`src/rtl/spi_slave_s2m_rx_if.sv`:
```
// Pin-side bundle for the SPI slave receiver: master drives CS/SCK/MOSI, slave returns frames.
// Latency: none, wires only.
// Backpressure: none; finish is a one-cycle strobe and out holds the last completed frame.
//   CS     chip select, active low, asynchronous to the system clock
//   SCK    SPI serial clock from the master
//   MOSI   serial data from the master
//   finish one-cycle pulse when a full frame has been received
//   out    last completed frame
interface spi_slave_s2m_rx_if #(
    parameter int unsigned DATA_W = 8
);
    logic              CS;
    logic              SCK;
    logic              MOSI;
    logic              finish;
    logic [DATA_W-1:0] out;

    modport master (
        output CS,
        output SCK,
        output MOSI,
        input  finish,
        input  out
    );

    modport slave (
        input  CS,
        input  SCK,
        input  MOSI,
        output finish,
        output out
    );
endinterface

```
`src/rtl/spi_slave_s2m_rx.sv`:
```
// SPI slave receive front end: oversamples CS/SCK/MOSI on iclk and assembles serial bits into frames.
// Latency: finish rises SYNC_STAGES+1 iclk edges after the last sampling SCK edge reaches the pin.
// Backpressure: none; each frame is presented once with a one-cycle finish, out held until the next frame.
//   iclk  system clock (>= 4x SCK), rstn asynchronous active-low reset
//   bus   slave modport: CS/SCK/MOSI in, finish/out out
module spi_slave_s2m_rx #(
    parameter int unsigned DATA_W      = 8,
    parameter int unsigned CPOL        = 0,
    parameter int unsigned CPHA        = 0,
    parameter int unsigned MSB_FIRST   = 1,
    parameter int unsigned SYNC_STAGES = 2
) (
    input  logic                iclk,
    input  logic                rstn,
    spi_slave_s2m_rx_if.slave   bus
);
    localparam int unsigned CNT_W       = $clog2(DATA_W + 1);
    localparam logic        SCK_IDLE    = (CPOL != 0);
    // Sampling on the falling SCK edge whenever exactly one of CPOL/CPHA is set.
    localparam logic        FALL_SAMPLE = ((CPOL != 0) != (CPHA != 0));
    localparam logic [CNT_W-1:0] LAST_BIT = CNT_W'(DATA_W - 1);

    logic [SYNC_STAGES-1:0] cs_sync_q;
    logic [SYNC_STAGES-1:0] sck_sync_q;
    logic [SYNC_STAGES-1:0] mosi_sync_q;
    logic                   sck_prev_q;
    logic                   cs_prev_q;

    logic [CNT_W-1:0]       cnt_q,   cnt_d;
    logic [DATA_W-1:0]      shift_q, shift_d;
    logic [DATA_W-1:0]      out_q,   out_d;
    logic                   finish_q, finish_d;

    logic cs_s, sck_s, mosi_s;
    logic cs_fall, sample_edge;

    assign cs_s   = cs_sync_q[SYNC_STAGES-1];
    assign sck_s  = sck_sync_q[SYNC_STAGES-1];
    assign mosi_s = mosi_sync_q[SYNC_STAGES-1];

    assign cs_fall     = cs_prev_q & ~cs_s;
    // Edges only count while selected, so a deselect in the same cycle as the final edge drops the frame.
    assign sample_edge = ~cs_s & (FALL_SAMPLE ? (sck_prev_q & ~sck_s) : (~sck_prev_q & sck_s));

    always_ff @(posedge iclk or negedge rstn) begin
        if (!rstn) begin
            cs_sync_q   <= '1;
            sck_sync_q  <= {SYNC_STAGES{SCK_IDLE}};
            mosi_sync_q <= '0;
            sck_prev_q  <= SCK_IDLE;
            cs_prev_q   <= 1'b1;
            cnt_q       <= '0;
            shift_q     <= '0;
            out_q       <= '0;
            finish_q    <= 1'b0;
        end else begin
            cs_sync_q   <= {cs_sync_q[SYNC_STAGES-2:0], bus.CS};
            sck_sync_q  <= {sck_sync_q[SYNC_STAGES-2:0], bus.SCK};
            mosi_sync_q <= {mosi_sync_q[SYNC_STAGES-2:0], bus.MOSI};
            sck_prev_q  <= sck_s;
            cs_prev_q   <= cs_s;
            cnt_q       <= cnt_d;
            shift_q     <= shift_d;
            out_q       <= out_d;
            finish_q    <= finish_d;
        end
    end

    always_comb begin
        cnt_d    = cnt_q;
        shift_d  = shift_q;
        out_d    = out_q;
        finish_d = 1'b0;
        if (cs_s) begin
            // Deselected: discard any partial frame, keep the last completed one on out.
            cnt_d   = '0;
            shift_d = '0;
        end else begin
            if (cs_fall) begin
                cnt_d = '0;
            end
            if (sample_edge) begin
                if (MSB_FIRST != 0) begin
                    shift_d = {shift_q[DATA_W-2:0], mosi_s};
                end else begin
                    shift_d = {mosi_s, shift_q[DATA_W-1:1]};
                end
                if (cnt_d == LAST_BIT) begin
                    // Frame complete: publish including this final bit and wrap for the next frame.
                    cnt_d    = '0;
                    out_d    = shift_d;
                    finish_d = 1'b1;
                end else begin
                    cnt_d = cnt_d + CNT_W'(1);
                end
            end
        end
    end

    assign bus.finish = finish_q;
    assign bus.out    = out_q;
endmodule

```
`src/flat_wrapper.sv`:
```
// flat-port wrapper written by rule: the top's interface ports become plain ports
module spi_slave_s2m_rx_flat 
#(
    parameter int unsigned DATA_W      = 8,
    parameter int unsigned CPOL        = 0,
    parameter int unsigned CPHA        = 0,
    parameter int unsigned MSB_FIRST   = 1,
    parameter int unsigned SYNC_STAGES = 2
)
  (iclk, rstn, bus_CS, bus_SCK, bus_MOSI, bus_finish, bus_out);
  spi_slave_s2m_rx_if #(.DATA_W(DATA_W)) bus_i ();
  input  logic iclk;
  input  logic rstn;
  input wire logic [$bits(bus_i.CS)-1:0] bus_CS;
  input wire logic [$bits(bus_i.SCK)-1:0] bus_SCK;
  input wire logic [$bits(bus_i.MOSI)-1:0] bus_MOSI;
  output wire logic [$bits(bus_i.finish)-1:0] bus_finish;
  output wire logic [$bits(bus_i.out)-1:0] bus_out;
  assign bus_i.CS = bus_CS;
  assign bus_i.SCK = bus_SCK;
  assign bus_i.MOSI = bus_MOSI;
  assign bus_finish = bus_i.finish;
  assign bus_out = bus_i.out;
  spi_slave_s2m_rx #(.DATA_W(DATA_W), .CPOL(CPOL), .CPHA(CPHA), .MSB_FIRST(MSB_FIRST), .SYNC_STAGES(SYNC_STAGES)) u_core (.iclk(iclk), .rstn(rstn), .bus(bus_i));
endmodule
```
`config.mk`:
```
export PLATFORM = ihp-sg13g2
export DESIGN_NAME = spi_slave_s2m_rx_flat
export DESIGN_NICKNAME = d
export VERILOG_FILES = /design/src/rtl/spi_slave_s2m_rx_if.sv /design/src/rtl/spi_slave_s2m_rx.sv /design/src/flat_wrapper.sv
export SDC_FILE = /design/constraint.sdc
export NUM_CORES = 1
export LEC_CHECK = 0
export ABC_AREA = 0
export BUFFER_PORTS_ARGS = -buffer_cell sg13g2_buf_1
export CAP_MARGIN = 20
export CORE_MARGIN = 20
export CORE_UTILIZATION = 40
export DETAILED_ROUTE_END_ITERATION = 6
export GPL_TIMING_DRIVEN = 0
export PLACE_DENSITY_LB_ADDON = 0.05
export SYNTH_ARGS = -nofsm -noshare
export SYNTH_HDL_FRONTEND = slang
export SYNTH_SLANG_ARGS = --single-unit
```
`constraint.sdc`:
```
create_clock -name iclk -period 2.2 [get_ports iclk]
set_input_delay 0.33 -clock iclk [delete_from_list [all_inputs] [get_ports iclk]]
set_output_delay 0.33 -clock iclk [all_outputs]
set_load 0.02 [all_outputs]
```
==> impl_metrics.csv, run 1 <==
group,metric,value,unit
route,first_pass_iters,4,
timing,tightest_slew,0.231,ns
die,dieWidth,111,µm
die,die_h,111,µm
final_layout,area_growth,10.6,%
cts,post-cts-setup-buffers,0,
timing,drv_fanout,0,
worst_setup_path,cp-startpoint,"u_core.cs_prev_q",
route,route.metal3.wl,1220,µm
cts,clock_path_buffers,2,
worst_setup_path,crit_top_cell,"and4_1",
route,routed_wl,2490,µm
timing,fmax,1.03,GHz
timing,period_share,0.443,
die,core_area,4500,µm²
final_layout,drive_gt1_frac,0.122,
timing,rsz0062_at_grt,"false",
die,start_util,0.442,
die,taps,0,
global_route,track_usage,0.0330,
global_route,grt_first_pass_wirelength,4200,µm
min_path,hold_class,"register to register",
logic_synthesis,synthDistinctLibCells,18,
placement,placed_cells,93,
route,drcViolationCount,0,
worst_setup_path,crit_arrival,1.05,ns
flow_run,maxCapViolCount,0,
cts,clock-sinks,28,
placement,place_congestion,0.481,
power_and_ir_drop,vdd_drop_max,2.02,mV
timing,fin_setup_tns,0,ns
timing,fin_crit,0.974,ns
logic_synthesis,synth_cells,74,
final_layout,stdcell_count,98,
logic_synthesis,syn_nets,79,
timing,setup_viol,0,
route,num_vias,582,
final_layout,nFillCells,251,
worst_setup_path,path_max_fanout,8,
worst_setup_path,end_kind,"register",
logic_synthesis,synth_area_per_cell,26.9,µm²
global_route,grt_pass1_vias,677,
logic_synthesis,netlist_area,1990,µm²
timing,fin_skew,0.00347,ns
cts,clk_latency,0.19,ns
min_path,hp-start,"u_core.mosi_sync_q[0]",
cts,cts_tree,"done",
route,first_iter_violations,15,
placement,port_buffers,13,
cts,ctsRootBufferMaster,"buf_4",
status,outcome,"completed",
worst_setup_path,critPathRequiredTime,2.28,ns
route,final_antenna_net_count,0,
worst_setup_path,start_kind,"register",
timing,timing.slew.headroom,0.908,
power_and_ir_drop,p_int,786,µW
worst_setup_path,reg2reg_from,"u_core.cs_prev_q",
route,wl_per_cell,25.4,µm
power_and_ir_drop,power_frac_comb,0.027,
power_and_ir_drop,swShare,0.128,
timing,final-hold-violation-count,0,
cts,ctsHoldBuffers,0,
global_route,grt_max_degree,9,
cts,cts_inserted_buffers,5,
cts,ctsHtreeMaxLevel,2,
logic_synthesis,ys_warn_count,1,
power_and_ir_drop,seqPwrFrac,0.770,
global_route,antenna_found_initial,0,
route,metal2_length,1260,µm
final_layout,antenna_cells,0,
logic_synthesis,ys_ff_latch,28,
route,route.metal4.wl,7,µm
worst_setup_path,critPathSlowestCell,"dfrbpq_1",
die,num_rows,17,
power_and_ir_drop,power_switching,116,µW
logic_synthesis,seq_area_frac_synth,0.689,
cts,clkSlewWorstSetupHoldPaths,0.05,ns
power_and_ir_drop,power.density,410,nW/µm²
global_route,grt_overflow_total,0,
route,viasPerCell,5.94,
power_and_ir_drop,clock_power_share,0.203,
worst_setup_path,critPathKind,"register to register",
worst_setup_path,max_stage_delay,0.22,ns
power_and_ir_drop,power.leakage,0.156,µW
die,io_pins,14,
placement,hpwl,1820,µm
cts,cts_resized,0,
final_layout,nNetsFinal,105,
worst_setup_path,cp_cell_sequence,"and4_1 -> and4_1 -> buf_8 -> mux2_1",
die,die_area,12200,µm²
timing,drv_slew,0,
## Yosys cell counts
cell / count / share of area
dfrbpq_1: 28 / 0.69
mux2_1: 12 / 0.11
and2_1: 8 / 0.036
mux2_2: 4 / 0.040
nand2_1: 4 / 0.015
and3_1: 2 / 0.013
and4_1: 2 / 0.015
buf_8: 2 / 0.024
inv_1: 2 / 0.0055
nor3_1: 2 / 0.0091
buf_1: 1 / 0.0036
nand2b_1: 1 / 0.0046
nand3b_1: 1 / 0.0064
nand4_1: 1 / 0.0055
nor2_1: 1 / 0.0036
nor2b_2: 1 / 0.0064
xnor2_1: 1 / 0.0073
xor2_1: 1 / 0.0073
## worst max-delay path: cells and delay by family (launching register included)
| family | cells | cell delay [ns] |
|---|---|---|
| muxes | 1 | 0.16 |
| buffers and inverters | 1 | 0.10 |
| DFF | 1 | 0.22 |
| and+or+nand+nor | 2 | 0.39 |
## state kept, by name (all words and copies together) (netlist names)
name	flops
u_core.mosi_sync_q	2
u_core.cnt_q	4
u_core.sck_prev_q	1
u_core.cs_sync_q	2
u_core.bus.finish	1
u_core.sck_sync_q	2
u_core.cs_prev_q	1
u_core.shift_q	7
u_core.bus.out	8
## power groups by stage
stage               Combinational [µW]  Clock [µW]  Sequential [µW]
floorplan                         12.7           0              703
global placement                  22.4           0              704
detailed placement                24.9           0              704
CTS                               25.0         193              694
global route                      27.1         209              694
finish                            24.3         183              694
## metrics by stage
step	hold slack [ns]	instance area (µm²)	util	total power [µW]	setup WS, ns
finish	0.197	2200	0.489	902	1.23
global route	0.187	2200	0.489	930	1.18
CTS	0.198	2200	0.489	912	1.22
detailed placement	0.184	2130	0.473	729	1.24
global placement	0.184	2080	0.463	726	0.956
floorplan	0.184	1990	-	716	1.29
## metal layers
metal,vias to the layer above,track usage,share of wire
Metal1,325,-,-
Metal2,251,0.0740,0.51
Metal3,6,0.0594,0.49
Metal4,0,0,0.0028
Metal5,-,0,0
## layout by cell type (no fill, tap or decap), types with 2 or more instances in the layout
cell	n
and2_1	8
mux2_1	12
and4_1	2
inv_1	2
buf_4	5
buf_8	2
nand2_1	4
dfrbpq_1	28
nor3_1	2
buf_1	20
and3_1	2
mux2_2	4
## area by class of cell
cell class	count	area, µm²	area share
buffer	3	54.4	0.0247
timing repair buffer	19	138	0.0627
clock buffer	5	72.6	0.0330
multi-input combinational	41	553	0.251
sequential	28	1370	0.623
inverter	2	10.9	0.00495
## path summary, 6_finish.rpt
check	slack, ns	cells after the start	to
max	1.23	4	u_core.bus.out[0]
min	0.20	0	u_core.mosi_sync_q[1]
max reg2reg	1.23	4	u_core.bus.out[0]
min reg2reg	0.20	0	u_core.mosi_sync_q[1]
max in group asynchronous	1.51	3	u_core.shift_q[2]
min in group asynchronous	0.60	3	u_core.cnt_q[3]
## cells by family (layout without fill, tap and decap cells)
logic type / count (synthesis) / count (layout) / synth area share
xor gates and xnor gates: 2 / 2 / 0.0146
buffers and inverters: 5 / 29 / 0.0328
DFF: 28 / 28 / 0.689
muxes: 16 / 16 / 0.149
and+or+nand+nor: 23 / 23 / 0.114
Power figures use the tool's default switching activity.
==> inputs of run 2 (changes only) <==
==> constraint.sdc (replaced) <==
create_clock -name iclk -period 0.87 [get_ports iclk]
set_input_delay 0.1305 -clock iclk [delete_from_list [all_inputs] [get_ports iclk]]
set_output_delay 0.1305 -clock iclk [all_outputs]
set_load 0.02 [all_outputs]
==> run 2 against run 1 <==
The run now ends with setup timing unresolved; sequential power grew to 2.5 times the previous value; first-iteration DRC count stayed put; via count is 9.8% higher; combinational power grew to 3.1 times the previous value.
==> impl_metrics.csv, run 2 (synthesis results as in run 1) <==
group,metric,value,unit
timing,final-hold-violation-count,0,
die,dieWidth,111,µm
final_layout,final_common_cell,"buf_1",
final_layout,area_growth,16.5,%
power_and_ir_drop,vdd_drop_max,6.78,mV
final_layout,multi_input_area,559,µm²
power_and_ir_drop,power.leakage,0.150,µW
cts,clock-sinks,28,
placement,hpwl,1830,µm
final_layout,largest_reg_flops,8,
global_route,grt_pass1_vias,687,
die,die_area,12200,µm²
cts,cts_tree,"done",
placement,preCtsSetupSlack,-0.0881,ns
cts,cts_inserted_buffers,5,
timing,rsz0062_at_grt,"true",
global_route,grt_overflow_total,0,
worst_setup_path,crit_arrival,1.01,ns
route,final_antenna_net_count,0,
timing,fin_skew,0.00398,ns
timing,timing.slew.headroom,0.904,
timing,tightest_slew,0.242,ns
status,outcome,"finished with violations",
timing,drv_slew,0,
timing,period_share,1.07,
route,viasPerCell,5.92,
route,first_iter_violations,15,
die,num_rows,17,
timing,fmax,1.07,GHz
final_layout,utilization,0.515,
timing,fin_setup_tns,-0.445,ns
die,die_h,111,µm
power_and_ir_drop,p_total,2350,µW
final_layout,nFillCells,243,
power_and_ir_drop,power.density,1010,nW/µm²
route,routed_wl,2620,µm
cts,clkSlewWorstSetupHoldPaths,0.05,ns
global_route,grt_first_pass_wirelength,4440,µm
die,core_area,4500,µm²
final_layout,antenna_cells,0,
timing,setup_viol,8,
cts,clk_latency,0.20,ns
route,wl_per_cell,24.3,µm
placement,port_buffers,13,
timing,hold_ws,0.0355,ns
die,io_pins,14,
final_layout,layout_common_cells,"buf_1, dfrbpq_1, mux2_1",
worst_setup_path,end_kind,"register",
worst_setup_path,start_kind,"register",
final_layout,nNetsFinal,112,
timing,drv_fanout,0,
route,first_pass_iters,4,
die,taps,0,
cts,ctsRootBufferMaster,"buf_4",
die,start_util,0.442,
route,drcViolationCount,0,
worst_setup_path,critPathRequiredTime,0.95,ns
placement,place_congestion,0.473,
worst_setup_path,critPathKind,"register to register",
timing,layout_setup_ws,-0.0605,ns
final_layout,seq_area,1380,µm²
worst_setup_path,path_max_fanout,8,
global_route,antenna_found_initial,0,
status,failed_checks,"setup timing",
global_route,grt_max_degree,9,
cts,clock_path_buffers,2,
min_path,hold_class,"input pin to register",
global_route,track_usage,0.0341,
cts,ctsHtreeMaxLevel,2,
flow_run,maxCapViolCount,0,
final_layout,drive_gt1_frac,0.176,
route,num_vias,639,
timing,fin_crit,0.931,ns
## run 2: worst max-delay path, stage by stage, from the launching register on
cell and delay [ns]:
dfrbpq_2 0.21, and4_1 0.19, and4_1 0.17, buf_8 0.10, mux2_1 0.16
## run 2: worst paths after layout
path	from	to	slack, ns	cells past startpoint
setup / recovery	u_core.cnt_q[0]	u_core.bus.out[6]	-0.06	4
min in group asynchronous	rstn	u_core.bus.out[3]	0.41	3
max in group asynchronous	rstn	u_core.cnt_q[2]	0.36	3
hold / removal	bus_CS	u_core.cs_sync_q[0]	0.04	2
setup reg to reg	u_core.cnt_q[0]	u_core.bus.out[6]	-0.06	4
hold reg to reg	u_core.mosi_sync_q[0]	u_core.mosi_sync_q[1]	0.19	0
## run 2: routing by layer
| layer | global-route usage | wire length, µm |
|---|---|---|
| Metal2 | 0.0838 | 1300 |
| Metal3 | 0.0562 | 1310 |
| Metal4 | 0 | 18 |
| Metal5 | 0 | 0 |
## run 2: what timing repair did
item | in CTS | in global routing
gates resized for setup | 2 | 4
hold endpoints to repair | 0 | 2
endpoints found under the setup margin | 8 | 19
pin swaps | 1 | 1
setup buffers | 2 | 3
hold buffers | 0 | 2
## run 2: per-stage QoR
step / instances / instance area, µm²
after floorplan: 74 / 1990
after global placement: 87 / 2090
after detailed placement: 93 / 2130
final: 108 / 2320
after global routing: 108 / 2320
after CTS: 103 / 2250
## run 2: report_power, final
part / internal [µW] / switching, µW
clock: 251 / 263
combinational: 39.9 / 36.1
sequential: 1750 / 8.53
## run 2: area by class of cell
type,count,area share
Sequential cell,28,0.595
Multi-Input combinational cell,41,0.241
Timing Repair Buffer,26,0.0955
Clock buffer,8,0.0407
Buffer,3,0.0235
Inverter,2,0.00469
==> inputs of run 3 (changes only) <==
--- a/config.mk
+++ b/config.mk
@@ -12,7 +12,7 @@
 export CORE_UTILIZATION = 40
 export DETAILED_ROUTE_END_ITERATION = 6
 export GPL_TIMING_DRIVEN = 0
-export PLACE_DENSITY_LB_ADDON = 0.05
+export PLACE_DENSITY_LB_ADDON = 0.12
 export SYNTH_ARGS = -nofsm -noshare
 export SYNTH_HDL_FRONTEND = slang
 export SYNTH_SLANG_ARGS = --single-unit
==> run 3 against run 2 <==
The run still ends with setup timing unresolved; sequential share of layout area up 1.3 points; first-iteration DRC count grew 6.7%; fmax grew 4.2%.
==> impl_metrics.csv, run 3 (synthesis results as in run 1) <==
group,metric,value,unit
cts,cts_inserted_buffers,5,
timing,final-hold-violation-count,0,
cts,cts_tree,"done",
placement,hpwl,1830,µm
timing,fin_crit,0.893,ns
global_route,grt_pass1_vias,685,
die,num_rows,17,
final_layout,seq_area,1380,µm²
power_and_ir_drop,power.density,1020,nW/µm²
final_layout,stdcell_count,106,
min_path,hold_class,"input pin to register",
worst_setup_path,crit_arrival,0.98,ns
power_and_ir_drop,swShare,0.130,
final_layout,stdcell_area,2270,µm²
route,wl_per_cell,24.5,µm
power_and_ir_drop,power_switching,303,µW
power_and_ir_drop,seqPwrFrac,0.756,
final_layout,nFillCells,253,
global_route,track_usage,0.0336,
route,final_antenna_net_count,0,
status,outcome,"finished with violations",
route,first_iter_violations,16,
route,metal2_length,1320,µm
die,io_pins,14,
worst_setup_path,path_max_fanout,8,
final_layout,layout_common_cells,"buf_1, dfrbpq_1, mux2_1",
final_layout,largest_reg_flops,8,
die,die_area,12200,µm²
final_layout,drive_gt1_frac,0.170,
die,dieWidth,111,µm
cts,ctsHtreeMaxLevel,2,
power_and_ir_drop,p_total,2320,µW
die,taps,0,
placement,post_dp_cell_area,2130,µm²
worst_setup_path,end_kind,"register",
cts,ctsRootBufferMaster,"buf_4",
timing,drv_fanout,0,
flow_run,maxCapViolCount,0,
cts,clkSlewWorstSetupHoldPaths,0.05,ns
cts,clock-sinks,28,
timing,fin_skew,0.00747,ns
cts,clock_path_buffers,2,
route,viasPerCell,5.87,
route,first_pass_iters,3,
die,core_area,4500,µm²
timing,fin_setup_tns,-0.109,ns
timing,rsz0062_at_grt,"true",
die,die_h,111,µm
global_route,grt_first_pass_wirelength,4390,µm
final_layout,antenna_cells,0,
power_and_ir_drop,vdd_drop_max,6.27,mV
final_layout,final_common_cell,"buf_1",
final_layout,area_growth,14.2,%
worst_setup_path,start_kind,"register",
placement,place_congestion,0.484,
placement,port_buffers,13,
power_and_ir_drop,power_frac_comb,0.029,
global_route,grt_max_degree,9,
power_and_ir_drop,power.leakage,0.151,µW
placement,placed_cells,93,
timing,tightest_slew,0.240,ns
route,num_vias,622,
route,route.metal4.wl,28,µm
route,drcViolationCount,0,
route,route.metal3.wl,1250,µm
route,routed_wl,2600,µm
timing,setup_viol,8,
status,failed_checks,"setup timing",
die,start_util,0.442,
timing,drv_slew,0,
power_and_ir_drop,clock_power_share,0.215,
timing,timing.slew.headroom,0.904,
global_route,antenna_found_initial,0,
cts,clk_latency,0.20,ns
final_layout,nNetsFinal,111,
worst_setup_path,critPathRequiredTime,0.95,ns
power_and_ir_drop,p_int,2020,µW
timing,fmax,1.12,GHz
global_route,grt_overflow_total,0,
worst_setup_path,critPathKind,"register to register",
final_layout,multi_input_area,553,µm²
timing,period_share,1.03,
placement,preCtsSetupSlack,-0.0927,ns
timing,layout_setup_ws,-0.0230,ns
-- run 3: path summary, 6_finish.rpt --
path                            depth (start not counted)                 from  slack (ns)                   to
worst min-delay path                                    2               bus_CS        0.04  u_core.cs_sync_q[0]
worst min register to register                          0  u_core.cs_sync_q[0]        0.20  u_core.cs_sync_q[1]
worst max register to register                          4     u_core.cs_prev_q       -0.02    u_core.bus.out[1]
min in group asynchronous                               3                 rstn        0.40    u_core.bus.out[2]
max in group asynchronous                               3                 rstn        0.37      u_core.cnt_q[2]
worst max-delay path                                    4     u_core.cs_prev_q       -0.02    u_core.bus.out[1]
-- run 3: area by class of cell --
| type | count | share of cell area |
|---|---|---|
| Sequential cell | 28 | 0.607 |
| Clock buffer | 7 | 0.0383 |
| Timing Repair Buffer | 26 | 0.0926 |
| Inverter | 2 | 0.00479 |
| Buffer | 2 | 0.0136 |
| Multi-Input combinational cell | 41 | 0.243 |
-- run 3: power by group through the flow --
stage / Combinational, µW / Clock (µW) / Sequential, µW
final: 67.5 / 499 / 1760
after global routing: 75.7 / 564 / 1760
after CTS: 66.6 / 517 / 1760
after detailed placement: 63.2 / 0 / 1780
after global placement: 56.3 / 0 / 1780
after floorplan: 32.0 / 0 / 1780
-- run 3: worst max-delay path, cell delays in order, from the launching register on --
cell      delay [ns]
dfrbpq_2        0.19
and4_1          0.16
and4_1          0.16
buf_8           0.10
mux2_1          0.16
-- run 3: timing repair --
action / 4_1_cts / 5_1_grt
setup buffers: 3 / 2
hold buffers: 0 / 2
pin swaps: 2 / 0
endpoints found under the setup margin: 8 / 16
hold endpoints to repair: 0 / 2
gates resized for setup: 2 / 2
-- run 3: through the flow --
step           hold WS [ns]  utilization
6_report             0.0392        0.505
5_1_grt              0.0410        0.505
4_1_cts            0.000399        0.499
3_5_place_dp          0.187        0.473
3_3_place_gp          0.185        0.464
2_1_floorplan         0.163            -
-- run 3: per-layer routing --
metal | track usage | up-vias | part of all wire
Metal1 | - | 337 | -
Metal2 | 0.0834 | 279 | 0.51
Metal3 | 0.0547 | 6 | 0.48
Metal4 | 0 | 0 | 0.011
Metal5 | 0 | - | 0
